File: config.mk
export PLATFORM = ihp-sg13g2
export DESIGN_NAME = servo_pwm
export DESIGN_NICKNAME = d
export VERILOG_FILES = /design/src/rtl/servo_pwm.sv
export SDC_FILE = /design/constraint.sdc
export NUM_CORES = 1
export LEC_CHECK = 0
export CAP_MARGIN = 20
export CORE_MARGIN = 24
export CORE_UTILIZATION = 35
export CTS_CLUSTER_DIAMETER = 40
export DETAILED_ROUTE_END_ITERATION = 7
export DONT_BUFFER_PORTS = 1
export GPL_TIMING_DRIVEN = 0
export PLACE_DENSITY = 0.56
export REMOVE_ABC_BUFFERS = 1
export SLEW_MARGIN = 20
export SYNTH_ARGS = -nofsm -noshare
export SYNTH_HDL_FRONTEND = slang
export SYNTH_SLANG_ARGS = --single-unit
File: constraint.sdc
create_clock -name clk -period 2.5 [get_ports clk]
set_input_delay 0.25 -clock clk [delete_from_list [all_inputs] [get_ports clk]]
set_output_delay 0.25 -clock clk [all_outputs]
set_load 0.01 [all_outputs]
File: src/rtl/servo_pwm.sv
// Hobby-servo PWM generator: one pulse per fixed frame, with the pulse width linear in the
// clamped angle. The angle is latched only at frame boundaries, so pulses are never runts.
module servo_pwm #(
  parameter int PERIOD_CYCLES = 1000000,
  parameter int MIN_PULSE     = 50000,
  parameter int TICKS_PER_DEG = 278,
  parameter int MAX_ANGLE     = 180
) (
  input  logic       clk,
  input  logic       rst,
  input  logic       enable,
  input  logic [7:0] angle,
  output logic       pwm,
  output logic       frame_start,
  output logic [7:0] cur_angle,
  output logic       running
);

  typedef enum logic {
    S_IDLE = 1'b0,
    S_RUN  = 1'b1
  } state_t;

  localparam logic [19:0] LAST_CYC = 20'(PERIOD_CYCLES - 1);
  localparam logic [7:0]  ANG_LIM  = 8'(MAX_ANGLE);

  state_t      r_state;
  state_t      w_state_nxt;
  logic [19:0] r_cnt;
  logic [19:0] w_cnt_nxt;
  logic [19:0] r_width;
  logic [19:0] w_width_nxt;
  logic        r_pwm;
  logic        w_pwm_nxt;
  logic        r_frame_start;
  logic        w_frame_start_nxt;
  logic [7:0]  r_cur_angle;
  logic [7:0]  w_cur_angle_nxt;

  logic [7:0]  w_angle_clamped;
  logic [19:0] w_width_calc;
  logic        w_frame_end;
  logic        w_new_frame;

  assign w_angle_clamped = (angle > ANG_LIM) ? ANG_LIM : angle;
  assign w_width_calc    = 20'(MIN_PULSE) + 20'(w_angle_clamped) * 20'(TICKS_PER_DEG);

  // A new frame begins either from IDLE or straight out of the last cycle of a running frame.
  assign w_frame_end = (r_state == S_RUN) && (r_cnt == LAST_CYC);
  assign w_new_frame = enable && ((r_state == S_IDLE) || w_frame_end);

  always_comb begin
    w_state_nxt       = r_state;
    w_cnt_nxt         = r_cnt;
    w_width_nxt       = r_width;
    w_cur_angle_nxt   = r_cur_angle;
    w_frame_start_nxt = 1'b0;
    w_pwm_nxt         = 1'b0;
    if (w_new_frame) begin
      w_state_nxt       = S_RUN;
      w_cnt_nxt         = 20'd0;
      w_width_nxt       = w_width_calc;
      w_cur_angle_nxt   = w_angle_clamped;
      w_frame_start_nxt = 1'b1;
      w_pwm_nxt         = (w_width_calc != 20'd0);
    end else if (r_state == S_RUN) begin
      if (w_frame_end) begin
        w_state_nxt = S_IDLE;
        w_cnt_nxt   = 20'd0;
      end else begin
        w_cnt_nxt = r_cnt + 20'd1;
        // pwm in cycle n is (n < width); a width past the frame end keeps it high throughout.
        w_pwm_nxt = ((r_cnt + 20'd1) < r_width);
      end
    end
  end

  always_ff @(posedge clk or negedge rst) begin
    if (!rst) begin
      r_state <= S_IDLE;
    end else begin
      r_state <= w_state_nxt;
    end
  end

  always_ff @(posedge clk or negedge rst) begin
    if (!rst) begin
      r_cnt         <= 20'd0;
      r_width       <= 20'd0;
      r_pwm         <= 1'b0;
      r_frame_start <= 1'b0;
      r_cur_angle   <= 8'd0;
    end else begin
      r_cnt         <= w_cnt_nxt;
      r_width       <= w_width_nxt;
      r_pwm         <= w_pwm_nxt;
      r_frame_start <= w_frame_start_nxt;
      r_cur_angle   <= w_cur_angle_nxt;
    end
  end

  assign pwm         = r_pwm;
  assign frame_start = r_frame_start;
  assign cur_angle   = r_cur_angle;
  assign running     = (r_state == S_RUN);

endmodule
File: ihp-sg13g2_excerpts/config.mk
# From ihp-sg13g2/config.mk (excerpt)
# The design's config.mk overrides what is set with ?=.
export DONT_USE_CELLS += \
sg13g2_lgcp_1 \
sg13g2_sighold \
sg13g2_slgcp_1 \
sg13g2_dfrbp_2
export IO_PLACER_V ?= Metal2
export IO_PLACER_H ?= Metal3
export MIN_ROUTING_LAYER    ?= Metal2
export MAX_ROUTING_LAYER    ?= Metal5
File: ihp-sg13g2_excerpts/tech.lef
# From ihp-sg13g2/lef/sg13g2_tech.lef (excerpt)
LAYER Metal2
  TYPE ROUTING ;
  DIRECTION VERTICAL ;
  PITCH 0.48 ;
  WIDTH 0.20 ;
END Metal2
LAYER Metal3
  TYPE ROUTING ;
  DIRECTION HORIZONTAL ;
  PITCH 0.42 ;
  WIDTH 0.20 ;
END Metal3
LAYER Metal4
  TYPE ROUTING ;
  DIRECTION VERTICAL ;
  PITCH 0.48 ;
  WIDTH 0.20 ;
END Metal4
LAYER Metal5
  TYPE ROUTING ;
  DIRECTION HORIZONTAL ;
  PITCH 0.42 ;
  WIDTH 0.20 ;
END Metal5
# From ihp-sg13g2/lef/sg13g2_stdcell.lef (excerpt)
SITE CoreSite
  CLASS CORE ;
  SIZE 0.48 BY 3.78 ;
END CoreSite
File: ihp-sg13g2_excerpts/setRC.tcl
# From ihp-sg13g2/setRC.tcl (excerpt)
# Resistance in kohm and capacitance in pF, per um of wire. Final timing uses extracted values instead.
set_layer_rc -layer Metal2 -resistance 2.53519E-03 -capacitance 1.69121E-04
set_layer_rc -layer Metal3 -resistance 1.54329E-03 -capacitance 1.82832E-04
set_layer_rc -layer Metal4 -resistance 6.31424E-04 -capacitance 1.66454E-04
set_layer_rc -layer Metal5 -resistance 6.84051E-04 -capacitance 8.57431E-05
set_wire_rc -signal -resistance 2.07259E-03 -capacitance 1.73072E-04
set_wire_rc -clock -resistance 2.48603E-03 -capacitance 1.44812E-04
File: ihp-sg13g2_excerpts/cells.lib
/* Parts of the Liberty data used for synthesis and timing (excerpt, values as in the source).
   Cells: for some kinds of gate, the type with the most instances after synthesis (run 1). It also
   covers part of the worst setup path after synthesis (run 1). Some of that path's arcs have their
   delay table, with only the index points near the path's slews and loads. Of an arc's conditions,
   only those that set its delay on the path are kept. Everything else is left out. */
/* ihp-sg13g2/lib/sg13g2_stdcell_typ_1p20V_25C.lib */
library (sg13g2_stdcell_typ_1p20V_25C) {
  delay_model : table_lookup;
  capacitive_load_unit (1,pf);
  leakage_power_unit : "1pW";
  time_unit : "1ns";
  voltage_unit : "1V";
  nom_temperature : 25;
  nom_voltage : 1.2;
  operating_conditions (sg13g2_stdcell_typ_1p20V_25C) {
    process : 1;
    temperature : 25;
    voltage : 1.2;
  }
  lu_table_template (TIMING_DELAY_7x7ds1) {
    variable_1 : input_net_transition;
    variable_2 : total_output_net_capacitance;
  }
  cell (sg13g2_a21o_2) {
    area : 14.5152;
    pin (X) {
      direction : "output";
      function : "((A1*A2)+B1)";
      timing () {
        related_pin : "B1";
        timing_sense : positive_unate;
        timing_type : combinational;
        when : "(A1 * !A2)";
        cell_fall (TIMING_DELAY_7x7ds1) {
          index_1 ("0.0186, 0.0966");
          index_2 ("0.001, 0.0468");
          values ( \
            "0.115742, 0.192986", \
            "0.149941, 0.227516" \
          );
        }
      }
    }
    pin (A1) {
      direction : "input";
      capacitance : 0.00289873;
    }
    pin (A2) {
      direction : "input";
      capacitance : 0.00289238;
    }
    pin (B1) {
      direction : "input";
      capacitance : 0.00274853;
    }
  }
  cell (sg13g2_buf_8) {
    area : 23.5872;
    pin (X) {
      direction : "output";
      function : "A";
      timing () {
        related_pin : "A";
        timing_sense : positive_unate;
        timing_type : combinational;
        cell_fall (TIMING_DELAY_7x7ds1) {
          index_1 ("0.0186, 0.0966");
          index_2 ("0.001, 0.1872, 0.312");
          values ( \
            "0.0630408, 0.128584, 0.164302", \
            "0.100198, 0.166951, 0.202729" \
          );
        }
      }
    }
    pin (A) {
      direction : "input";
      capacitance : 0.00856578;
    }
  }
  cell (sg13g2_nand2_1) {
    area : 7.2576;
    cell_leakage_power : 81.2456;
    pin (Y) {
      direction : "output";
      function : "!(A*B)";
    }
    pin (A) {
      direction : "input";
      capacitance : 0.00288593;
    }
    pin (B) {
      direction : "input";
      capacitance : 0.00297812;
    }
  }
  cell (sg13g2_nand4_1) {
    area : 10.8864;
    pin (Y) {
      direction : "output";
      function : "!(A*B*C*D)";
      timing () {
        related_pin : "A";
        timing_sense : negative_unate;
        timing_type : combinational;
        cell_fall (TIMING_DELAY_7x7ds1) {
          index_1 ("0.0966, 0.174, 0.3294");
          index_2 ("0.001, 0.0234, 0.039");
          values ( \
            "0.0832838, 0.269501, 0.392465", \
            "0.101703, 0.302745, 0.426483", \
            "0.128065, 0.362824, 0.492718" \
          );
        }
      }
    }
    pin (A) {
      direction : "input";
      capacitance : 0.00287103;
    }
    pin (B) {
      direction : "input";
      capacitance : 0.00301034;
    }
    pin (C) {
      direction : "input";
      capacitance : 0.00302907;
    }
    pin (D) {
      direction : "input";
      capacitance : 0.00299934;
    }
  }
  cell (sg13g2_nor2_1) {
    area : 7.2576;
    cell_leakage_power : 82.9235;
    pin (Y) {
      direction : "output";
      function : "!(A+B)";
    }
    pin (A) {
      direction : "input";
      capacitance : 0.00304068;
    }
    pin (B) {
      direction : "input";
      capacitance : 0.00291906;
    }
  }
  cell (sg13g2_nor3_2) {
    area : 16.3296;
    pin (Y) {
      direction : "output";
      function : "!(A+B+C)";
      timing () {
        related_pin : "A";
        timing_sense : negative_unate;
        timing_type : combinational;
        cell_rise (TIMING_DELAY_7x7ds1) {
          index_1 ("0.0186, 0.0966, 0.174");
          index_2 ("0.001, 0.0468, 0.078");
          values ( \
            "0.0698204, 0.274513, 0.411829", \
            "0.0948904, 0.301871, 0.439684", \
            "0.109775, 0.323608, 0.461461" \
          );
        }
      }
    }
    pin (A) {
      direction : "input";
      capacitance : 0.00575969;
    }
    pin (B) {
      direction : "input";
      capacitance : 0.0057518;
    }
    pin (C) {
      direction : "input";
      capacitance : 0.00557185;
    }
  }
  cell (sg13g2_o21ai_1) {
    area : 9.072;
    cell_leakage_power : 126.64;
    pin (Y) {
      direction : "output";
      function : "!((A1+A2)*B1)";
      timing () {
        related_pin : "A2";
        timing_sense : negative_unate;
        timing_type : combinational;
        cell_rise (TIMING_DELAY_7x7ds1) {
          index_1 ("0.0966, 0.174");
          index_2 ("0.001, 0.0234, 0.039");
          values ( \
            "0.0878974, 0.251992, 0.359716", \
            "0.108542, 0.286795, 0.394957" \
          );
        }
      }
    }
    pin (A1) {
      direction : "input";
      capacitance : 0.00337155;
    }
    pin (A2) {
      direction : "input";
      capacitance : 0.0033406;
    }
    pin (B1) {
      direction : "input";
      capacitance : 0.00320963;
    }
  }
}
* The excerpt's cells in the synthesized netlist (run 1)
** Cells by type
- o21ai_1 :: count 92, area of all instances 834.6 um^2
- nand2_1 :: count 65, area of all instances 471.7 um^2
- nor2_1 :: count 57, area of all instances 413.7 um^2
- nand4_1 :: count 12, area of all instances 130.6 um^2
- buf_8 :: count 4, area of all instances 94.3 um^2
- nor3_2 :: count 1, area of all instances 16.3 um^2
- a21o_2 :: count 1, area of all instances 14.5 um^2
- other types (27) :: count 440, area of all instances 6398.9 um^2
- total :: count 672, area of all instances 8374.8 um^2

* Worst setup path after synthesis (run 1), arc by arc
Ideal clock, no wire load.
** Start of the path
- Path type :: input port to flip-flop
- Arrival at the input port :: 0.2500 ns
** Arcs
- buf_8 :: timing arc A -> X, transitions fall -> fall, slew at the input 0.0000 ns, load 0.0217 pF, cell delay 0.0614 ns, output arrival 0.3114 ns
- o21ai_1 :: timing arc A1 -> Y, transitions fall -> rise, slew at the input 0.0231 ns, load 0.0122 pF, cell delay 0.1466 ns, output arrival 0.4580 ns
- a221oi_1 :: timing arc A2 -> Y, transitions rise -> fall, slew at the input 0.1546 ns, load 0.0026 pF, cell delay 0.1140 ns, output arrival 0.5720 ns
- buf_2 :: timing arc A -> X, transitions fall -> fall, slew at the input 0.0849 ns, load 0.0193 pF, cell delay 0.1168 ns, output arrival 0.6889 ns
- a21o_2 :: timing arc B1 -> X, transitions fall -> fall, slew at the input 0.0438 ns, load 0.0084 pF, cell delay 0.1393 ns, output arrival 0.8282 ns
- buf_8 :: timing arc A -> X, transitions fall -> fall, slew at the input 0.0389 ns, load 0.0168 pF, cell delay 0.0783 ns, output arrival 0.9065 ns
- xnor2_1 :: timing arc A -> Y, transitions fall -> rise, slew at the input 0.0226 ns, load 0.0204 pF, cell delay 0.1704 ns, output arrival 1.0769 ns
- a21oi_2 :: timing arc A1 -> Y, transitions rise -> fall, slew at the input 0.2013 ns, load 0.0077 pF, cell delay 0.1050 ns, output arrival 1.1820 ns
- or4_1 :: timing arc D -> X, transitions fall -> fall, slew at the input 0.0720 ns, load 0.0106 pF, cell delay 0.1958 ns, output arrival 1.3778 ns
- mux2_1 :: timing arc S -> X, transitions fall -> fall, slew at the input 0.0671 ns, load 0.0058 pF, cell delay 0.1414 ns, output arrival 1.5192 ns
- nor3_2 :: timing arc A -> Y, transitions fall -> rise, slew at the input 0.0436 ns, load 0.0111 pF, cell delay 0.1230 ns, output arrival 1.6423 ns
- nand4_1 :: timing arc A -> Y, transitions rise -> fall, slew at the input 0.1115 ns, load 0.0063 pF, cell delay 0.1316 ns, output arrival 1.7739 ns
- o21ai_1 :: timing arc A2 -> Y, transitions fall -> rise, slew at the input 0.1219 ns, load 0.0052 pF, cell delay 0.1263 ns, output arrival 1.9002 ns
- nor2b_1 :: timing arc B_N -> Y, transitions rise -> rise, slew at the input 0.1015 ns, load 0.0014 pF, cell delay 0.1092 ns, output arrival 2.0094 ns
** End of the path
- Data arrival time :: 2.0094 ns
- Data required time :: 2.3794 ns
- Path slack :: 0.3700 ns

==> reports/qor.csv, run 1 <==
metric;value;unit
outcome;finished clean;
multi_input_area;5370;µm²
crit_required;2.55;ns
path_max_fanout;22;
drv_cap;0;
clockRootBuffer;buf_8;
htree_levels;3;
seq_area;2260;µm²
cts_buffers;9;
pwr_density_cell;212;nW/µm²
layout_commonest_cell;o21ai_1;
rows;40;
nets;669;
hp-start;enable;
final_min_period_over_clock_period;0.916;
finalClockSkew;0.00300;ns
cpPeakStageDelay;0.23;ns
antenna_cells;0;
crit_start;angle[7];
ys_types;34;
core_area;23400;µm²
synth_area_per_cell;12.5;µm²
synth-compound-area-share;0.235;
worst_slew_pin_slew;0.433;ns
die_w;203;µm
ys.flop_type;dfrbpq_1;
synth_mux_area_frac;0.0195;
ant_nets;0;
grt_pass1_vias;4519;
cts_hold_buf;0;
routedWlPerCell;26.2;µm
ys_seq_elements;46;
finalMaxSlewViolations;0;
setup_tns;0;ns
synth_top_area_cell;dfrbpq_1;
maxUsedRoutingLayer;Metal5;
grt_pass1_wl;28.2;mm
rr_startpoint;r_cnt[6];
route.metal3.wl;7.75;mm
synthDominantCellAreaShare;0.269;
finalHoldViolCount;0;
postPlaceCellArea;7980;µm²
final_cell_mix;92 x o21ai_1, 63 x nand2_1, 56 x nor2_1, 45 x dfrbpq_1, 35 x a21oi_1;
cpMostUsedCell;buf_2;
port_buffers;0;
place.gp.congestion;0.479;
critPathLaunchType;input port;
gr-total-overflow;0;
yosys_warnings;1;
drtPass1Iterations;4;
cts_tree;done;
pre_cts_ws;-0.383;ns
max-vdd-ir-drop;5.64;mV
fin_ws;0.210;ns
synth_area_leaders;dfrbpq_1 27%, o21ai_1 10%, xnor2_1 5.7%;
wl_metal2;8.69;mm
netlist_area;8380;µm²
grt_max_degree;47;
crit_slowest_cell;or4_1;
p_leak;0.963;µW
cp.arrival;2.34;ns
die-area;41100;µm²
power.total;1760;µW
fmax;437;MHz
drv_fanout;0;
clock-sinks;46;
yosys.area_share.simple;0.301;
end_kind;flip-flop;
hpwl;12.7;mm
post-route-cell-area;8330;µm²
initial_core_util;0.358;
die_h;203;µm
hold_ws;0.169;ns
setup_viol;0;
antenna_found_initial;0;
hp-class;in2reg;
critPathKind;in2reg;
clockBufferDepth;2;
nFillCells;1575;
track_usage;0.0561;
vias;4602;
drt-initial-drc-count;279;
synth_comb_area_leader;simple AND/OR/NAND/NOR gates;
period_minus_slack;2.29;ns
drc_errors;0;
routed_wl;17.2;mm
rsz0062_at_grt;true;
n_tap_cell;0;
io_pins;22;
drive_gt1_frac;0.0502;
wl_metal4;754;µm
drt-vias-per-instance;6.99;
yosys.area_share.xor_xnor;0.0832;
crit_chain;inv_2 -> buf_2 -> a221oi_1 -> buf_2 -> buf_2 -> buf_4 -> a21o_2 -> xnor2_1 -> a21oi_2 -> or4_1 -> mux2_1 -> nor3_2 -> nand4_1 -> buf_1 -> o21ai_1 -> nand3_1;
worstSkewPairLatency;0.18;ns
seq_area_frac_synth;0.269;
syn_inst;672;
clkTransAtPathRegs;0.03;ns
area_growth;-0.563;%
relSlewSlack;0.827;
[per-layer routing]
layer | global-route usage | up-vias
Metal5 | 0 | -
Metal4 | 0.00138 | 4
Metal3 | 0.0892 | 150
Metal2 | 0.140 | 2112
Metal1 | - | 2336
[area by class of cell]
| type | count | area share |
|---|---|---|
| clock buffers | 9 | 0.0255 |
| multi-input cells | 531 | 0.645 |
| repair buffers | 38 | 0.0362 |
| inverters | 32 | 0.0211 |
| flip-flops and latches | 46 | 0.271 |
| clock inverters | 2 | 0.00131 |
[kinds of logic (layout without fill, tap and decap cells)]
logic type | after synthesis | in the layout
AND/OR/NAND/NOR | 284 | 284
buffers and inverters | 95 | 81
flip-flops | 46 | 46
multiplexers | 9 | 9
XOR/XNOR | 48 | 48
AO/OA/AOI/OAI | 190 | 190
[synth_stat cells, drive strengths merged, types with 5 or more instances]
master / instances
dfrbpq: 46
a21o: 28
or3: 6
a221oi: 21
o21ai: 92
nand3: 34
or2: 5
nand2: 65
and2: 17
inv: 32
nor2b: 16
a22oi: 13
nor4: 8
buf: 63
xor2: 15
nand2b: 24
nand4: 12
a21oi: 36
xnor2: 33
and4: 8
nor3: 20
mux2: 9
nor2: 58
[final timing paths]
path	end	slack [ns]	cells after the start
max	r_width[14]	0.21	16
min	running	0.17	1
max reg2reg	pwm	0.25	13
min reg2reg	r_width[16]	0.32	2
max in group asynchronous	r_width[12]	2.29	0
min in group asynchronous	r_cnt[5]	0.18	0
[registers in the layout (all words and copies together) (netlist names)]
name,flops
r_cnt,20
r_width,15
cur_angle,8
frame_start,1
pwm,1
running,1
[worst max-delay path: cells and delay by family]
kind | cells | cell delay, ns
AOI/OAI and AO/OA | 4 | 0.43
xor gates and xnor gates | 1 | 0.14
buffers and inverters | 6 | 0.73
muxes | 1 | 0.16
and+or+nand+nor | 4 | 0.64
[power breakdown]
| part | switching (µW) | internal (µW) | total [µW] |
|---|---|---|---|
| registers | 0 | 940 | 940 |
| logic | 202 | 159 | 362 |
| clock network | 195 | 267 | 462 |
| total | 397 | 1370 | 1760 |
[through the flow]
stage	util	std cells
2_1_floorplan	-	609
3_3_place_gp	0.333	609
3_5_place_dp	0.341	637
4_1_cts	0.352	652
5_1_grt	0.356	658
6_report	0.356	658
[what timing repair did]
| action | in CTS | in global routing |
|---|---|---|
| pin swaps | 2 | 8 |
| gates resized for setup | 2 | 16 |
| setup buffers | 4 | 7 |
| hold endpoints to repair | 0 | 0 |
| setup endpoints to repair | 12 | 15 |
| cloned | 0 | 0 |
(Power assumes the default switching activity.)
==> inputs of run 2 (changes only) <==
--- a/config.mk
+++ b/config.mk
@@ -7,12 +7,12 @@
 export LEC_CHECK = 0
 export CAP_MARGIN = 20
 export CORE_MARGIN = 24
-export CORE_UTILIZATION = 35
+export CORE_UTILIZATION = 50
 export CTS_CLUSTER_DIAMETER = 40
 export DETAILED_ROUTE_END_ITERATION = 7
 export DONT_BUFFER_PORTS = 1
 export GPL_TIMING_DRIVEN = 0
-export PLACE_DENSITY = 0.56
+export PLACE_DENSITY = 0.73
 export REMOVE_ABC_BUFFERS = 1
 export SLEW_MARGIN = 20
 export SYNTH_ARGS = -nofsm -noshare
==> run 2 against run 1 <==
Clock power shrank 36%. Setup slack worse by 0.044 ns. Register-to-register slack about the same. Final cell count is 0.46% lower. Critical path depth down 1. Via count is 1.1% higher. Clock skew up 0.0045 ns. Critical endpoint is now r_width[15]. Largest cell class unchanged.
==> reports/qor.csv, run 2 (synthesized netlist as in run 1, its figures left out) <==
metric;value;unit;change
finalClockSkew;0.00746;ns;+0.00447 ns
p_leak;0.527;µW;-45%
grt_pass1_vias;4329;;-4.2%
setup_viol;0;;unchanged
crit_slowest_cell;nand4_1;;
drt-vias-per-instance;7.11;;+1.6%
vias;4654;;+1.1%
ant_nets;0;;unchanged
grt_max_degree;47;;unchanged
outcome;finished clean;;
nets;666;;-0.45%
nFillCells;956;;-39%
power.total;1590;µW;-10%
cts_hold_buf;0;;unchanged
htree_levels;3;;unchanged
crit_required;2.60;ns;+0.05 ns
port_buffers;0;;unchanged
setup_tns;0;ns;unchanged
pwr_density_cell;194;nW/µm²;-8.6%
drtPass1Iterations;5;;+1
core_area;16100;µm²;-31%
die_w;177;µm;-12%
crit_chain;inv_1 -> buf_1 -> buf_1 -> a221oi_1 -> buf_4 -> buf_2 -> a21o_1 -> nand2_1 -> a21oi_2 -> or4_1 -> mux2_1 -> nor3_2 -> nand4_1 -> o21ai_1 -> nand4_1;;
die-area;31500;µm²;-23%
final_min_period_over_clock_period;0.934;;+0.0177
end_kind;flip-flop;;
postPlaceCellArea;7980;µm²;unchanged
clockBufferDepth;2;;unchanged
gr-total-overflow;0;;unchanged
drt-initial-drc-count;375;;+34%
cts_buffers;9;;unchanged
io_pins;22;;unchanged
path_max_fanout;22;;unchanged
drive_gt1_frac;0.0382;;-0.0120
area_growth;-2.12;%;
cpPeakStageDelay;0.20;ns;-0.03 ns
finalMaxSlewViolations;0;;unchanged
seq_area;2260;µm²;unchanged
clock-sinks;46;;unchanged
clockRootBuffer;buf_4;;
final_cell_mix;92 x o21ai_1, 64 x nand2_1, 57 x nor2_1, 45 x dfrbpq_1, 35 x a21oi_1;;
drv_cap;0;;unchanged
hpwl;12.0;mm;-5.1%
rows;33;;-18%
relSlewSlack;0.825;;-0.00263
largest_register_ff_count;20;;unchanged
period_minus_slack;2.33;ns;+0.0442 ns
worstSkewPairLatency;0.24;ns;+0.06 ns
clkTransAtPathRegs;0.05;ns;+0.02 ns
antenna_found_initial;0;;unchanged
post-route-cell-area;8200;µm²;-1.6%
place.gp.congestion;0.467;;-2.7%
antenna_cells;0;;unchanged
multi_input_area;5350;µm²;-0.34%
die_h;177;µm;-12%
largest-register;r_cnt;;
critPathLaunchType;input port;;
initial_core_util;0.520;;+0.162
layout_commonest_cell;o21ai_1;;
worst_slew_pin_slew;0.440;ns;+0.00660 ns
n_tap_cell;0;;unchanged
routedWlPerCell;24.7;µm;-5.7%
routed_wl;16.2;mm;-6.1%
critPathKind;in2reg;;
max-vdd-ir-drop;4.12;mV;-27%
fmax;428;MHz;-1.9%
cts_tree;done;;
drc_errors;0;;unchanged
cp.arrival;2.44;ns;+0.10 ns
track_usage;0.0698;;+0.0136
hp-class;in2reg;;
grt_pass1_wl;26.3;mm;-6.5%
finalHoldViolCount;0;;unchanged
drv_fanout;0;;unchanged
-- run 2: metal layers --
| layer | track usage | vias to the layer above | wire [µm] |
|---|---|---|---|
| Metal5 | 0 | - | 0 |
| Metal4 | 0.00245 | 0 | 1000 |
| Metal3 | 0.100 | 205 | 6690 |
| Metal2 | 0.186 | 2120 | 8470 |
| Metal1 | - | 2329 | - |
-- run 2: path summary, 6_finish.rpt --
path | start | slack, ns | depth (start not counted) | end
max | angle[7] | 0.17 | 15 | r_width[15]
min | enable | 0.10 | 1 | running
max reg2reg | r_cnt[3] | 0.25 | 14 | pwm
min reg2reg | r_width[16] | 0.33 | 2 | r_width[16]
max in group asynchronous | rst | 2.35 | 0 | cur_angle[0]
min in group asynchronous | rst | 0.11 | 0 | r_cnt[19]
-- run 2: worst max-delay path: cells and delay by family --
kind,cells,cell delay (ns)
muxes,1,0.19
buffers and inverters,5,0.63
AOI/OAI and AO/OA,4,0.58
and+or+nand+nor,5,0.77
-- run 2: per-stage QoR --
stage	utilization	hold WS, ns	worst slack, ns	cells
2_1_floorplan	-	0.282	-0.171	609
3_3_place_gp	0.483	0.298	-1.18	609
3_5_place_dp	0.495	0.312	-0.274	637
4_1_cts	0.505	0.0965	0.0440	649
5_1_grt	0.509	0.0797	-0.0295	655
6_report	0.509	0.103	0.166	655
-- run 2: where the power goes --
part | total (µW) | switching [µW] | internal (µW)
sequential | 937 | 0 | 937
combinational | 354 | 199 | 155
clock | 297 | 162 | 135
-- run 2: layout make-up --
cell class	count	share of cell area
repair buffers	35	0.0330
flip-flops and latches	46	0.275
multi-input cells	531	0.653
inverters	32	0.0215
clock inverters	2	0.00133
clock buffers	9	0.0159
-- run 2: what timing repair did --
item                                    4_1_cts  5_1_grt
setup buffers                                 1        7
endpoints found under the setup margin       12       14
gates resized for setup                       4        8
pin swaps                                     0        6
==> inputs of run 3 (changes only) <==
--- a/config.mk
+++ b/config.mk
@@ -7,13 +7,14 @@
 export LEC_CHECK = 0
 export CAP_MARGIN = 20
 export CORE_MARGIN = 24
-export CORE_UTILIZATION = 50
+export CORE_UTILIZATION = 55
 export CTS_CLUSTER_DIAMETER = 40
 export DETAILED_ROUTE_END_ITERATION = 7
 export DONT_BUFFER_PORTS = 1
 export GPL_TIMING_DRIVEN = 0
-export PLACE_DENSITY = 0.73
+export PLACE_DENSITY = 0.78
 export REMOVE_ABC_BUFFERS = 1
+export SETUP_SLACK_MARGIN = 0.02
 export SLEW_MARGIN = 20
 export SYNTH_ARGS = -nofsm -noshare
 export SYNTH_HDL_FRONTEND = slang
==> run 3 against run 2 <==
Setup slack better by 0.037 ns. Routed wire length decreased by 2.9%. Final cell count decreased by 0.76%. Core utilization is 5.4 points higher. Sequential power is essentially flat. Register-to-register slack lost 0.05 ns. Largest power group unchanged. Via count down 0.62%. Fmax grew 1.6%. Design area fell by 0.69%. Largest cell class unchanged. Sequential share of layout area increased by 0.17 points. Critical path depth decreased by 3. Die area is 6.7% lower.
==> reports/qor.csv, run 3 (synthesized netlist as in run 1, its figures left out) <==
metric;value;unit;change
vias;4625;;-0.62%
place.gp.congestion;0.453;;-2.8%
die_w;171;µm;-3.4%
p_sw;357;µW;-1.1%
cts_hold_buf;0;;unchanged
critPathKind;reg2reg;;
path_max_fanout;8;;-64%
relSlewSlack;0.831;;+0.00611
crit_required;2.58;ns;-0.02 ns
track_usage;0.0736;;+0.00386
ant_nets;0;;unchanged
max-vdd-ir-drop;2.98;mV;-28%
layout_commonest_cell;o21ai_1;;
grt_pass1_wl;26.3;mm;-0.19%
finalMaxSlewViolations;0;;unchanged
cts_buffers;9;;unchanged
port_buffers;0;;unchanged
core_area;14500;µm²;-10%
grt_max_degree;47;;unchanged
p_leak;0.428;µW;-19%
drc_errors;0;;unchanged
internal-power;1220;µW;-0.46%
die_h;171;µm;-3.4%
rows;31;;-6.1%
cp.arrival;2.38;ns;-0.06 ns
antenna_found_initial;0;;unchanged
critPathLaunchType;flip-flop;;
finalHoldViolCount;0;;unchanged
worst_slew_pin_slew;0.424;ns;-0.0153 ns
drive_gt1_frac;0.0277;;-0.0105
rsz0062_at_grt;true;;
nets;661;;-0.75%
initial_core_util;0.579;;+0.0594
antenna_cells;0;;unchanged
clkTransAtPathRegs;0.05;ns;about the same
outcome;finished clean;;
drt-vias-per-instance;7.12;;+0.14%
largest-register;r_cnt;;
period_minus_slack;2.30;ns;-0.0366 ns
setup_viol;0;;unchanged
grt_pass1_vias;4390;;+1.4%
hp-class;in2async;;
power.total;1580;µW;-0.61%
clock-sinks;46;;unchanged
end_kind;flip-flop;;
routedWlPerCell;24.1;µm;-2.1%
hold_ws;0.107;ns;+0.00418 ns
clockBufferDepth;2;;unchanged
p_seq_frac;0.593;;+0.003
power_frac_clock;0.187;;about the same
io_pins;22;;unchanged
finalClockSkew;0.00853;ns;+0.00106 ns
die-area;29400;µm²;-6.7%
switching_share;0.226;;-0.00113
pwr_density_cell;194;nW/µm²;about the same
fmax;435;MHz;+1.6%
setup_tns;0;ns;unchanged
n_tap_cell;0;;unchanged
drv_fanout;0;;unchanged
cts_tree;done;;
clockRootBuffer;buf_4;;
drtPass1Iterations;4;;-1
largest_register_ff_count;20;;unchanged
pwr-share-comb;0.219;;-0.004
gr-total-overflow;0;;unchanged
final_cell_mix;92 x o21ai_1, 65 x nand2_1, 57 x nor2_1, 46 x dfrbpq_1, 35 x a21oi_1;;
routed_wl;15.7;mm;-2.9%
drv_cap;0;;unchanged
worstSkewPairLatency;0.23;ns;about the same
htree_levels;3;;unchanged
drt-initial-drc-count;481;;+28%
final_min_period_over_clock_period;0.919;;-0.0147
area_growth;-2.79;%;
hpwl;11.6;mm;-3.4%
[run 3: layout make-up]
class	instances	area [µm²]
inverter	32	174
sequential	46	2250
clock inverter	2	10.9
clock buffer	9	131
fill	821	6310
multi-input combinational	531	5350
timing repair buffer	30	221
[run 3: stage by stage]
step | instances | setup slack [ns] | cell area [µm²] | util
3_3_place_gp | 609 | -1.17 | 7780 | 0.538
3_5_place_dp | 635 | -0.00618 | 7970 | 0.551
5_1_grt | 650 | 0.0169 | 8140 | 0.563
2_1_floorplan | 609 | -0.171 | 7780 | -
6_report | 650 | 0.202 | 8140 | 0.563
4_1_cts | 646 | 0.108 | 8110 | 0.561
[run 3: layer usage]
metal | vias up | track usage | wire [µm]
Metal5 | - | 0 | 26
Metal4 | 4 | 0.00216 | 684
Metal3 | 160 | 0.109 | 6660
Metal2 | 2136 | 0.193 | 8320
Metal1 | 2325 | - | -
[run 3: worst max-delay path, cell delays in order, from the launching register on]
cell,delay (ns)
dfrbpq_1,0.27
and4_2,0.27
nand3_1,0.17
o21ai_1,0.17
buf_1,0.18
nand2_1,0.16
buf_1,0.19
inv_1,0.14
buf_1,0.22
a21oi_1,0.07
o21ai_1,0.08
nor4_1,0.09
a221oi_1,0.14
[run 3: timing repair]
item | 4_1_cts | 5_1_grt
resized for setup | 0 | 3
setup buffers | 0 | 4
endpoints found under the setup margin | 0 | 9
[run 3: worst paths after layout]
| kind | from | end | slack [ns] | depth (start not counted) |
|---|---|---|---|---|
| max in group asynchronous | rst | r_cnt[12] | 2.35 | 0 |
| setup reg to reg | r_cnt[2] | pwm | 0.20 | 12 |
| hold / removal | rst | cur_angle[3] | 0.11 | 0 |
| setup / recovery | r_cnt[2] | pwm | 0.20 | 12 |
| min in group clk | enable | running | 0.11 | 1 |
| hold reg to reg | r_width[16] | r_width[16] | 0.32 | 2 |
[run 3: power by group through the flow]
stage	sequential (µW)	clock, µW	combinational (µW)
2_1_floorplan	949	0	283
3_3_place_gp	948	0	325
3_5_place_dp	948	0	337
4_1_cts	936	304	338
5_1_grt	935	329	379
6_report	937	296	346
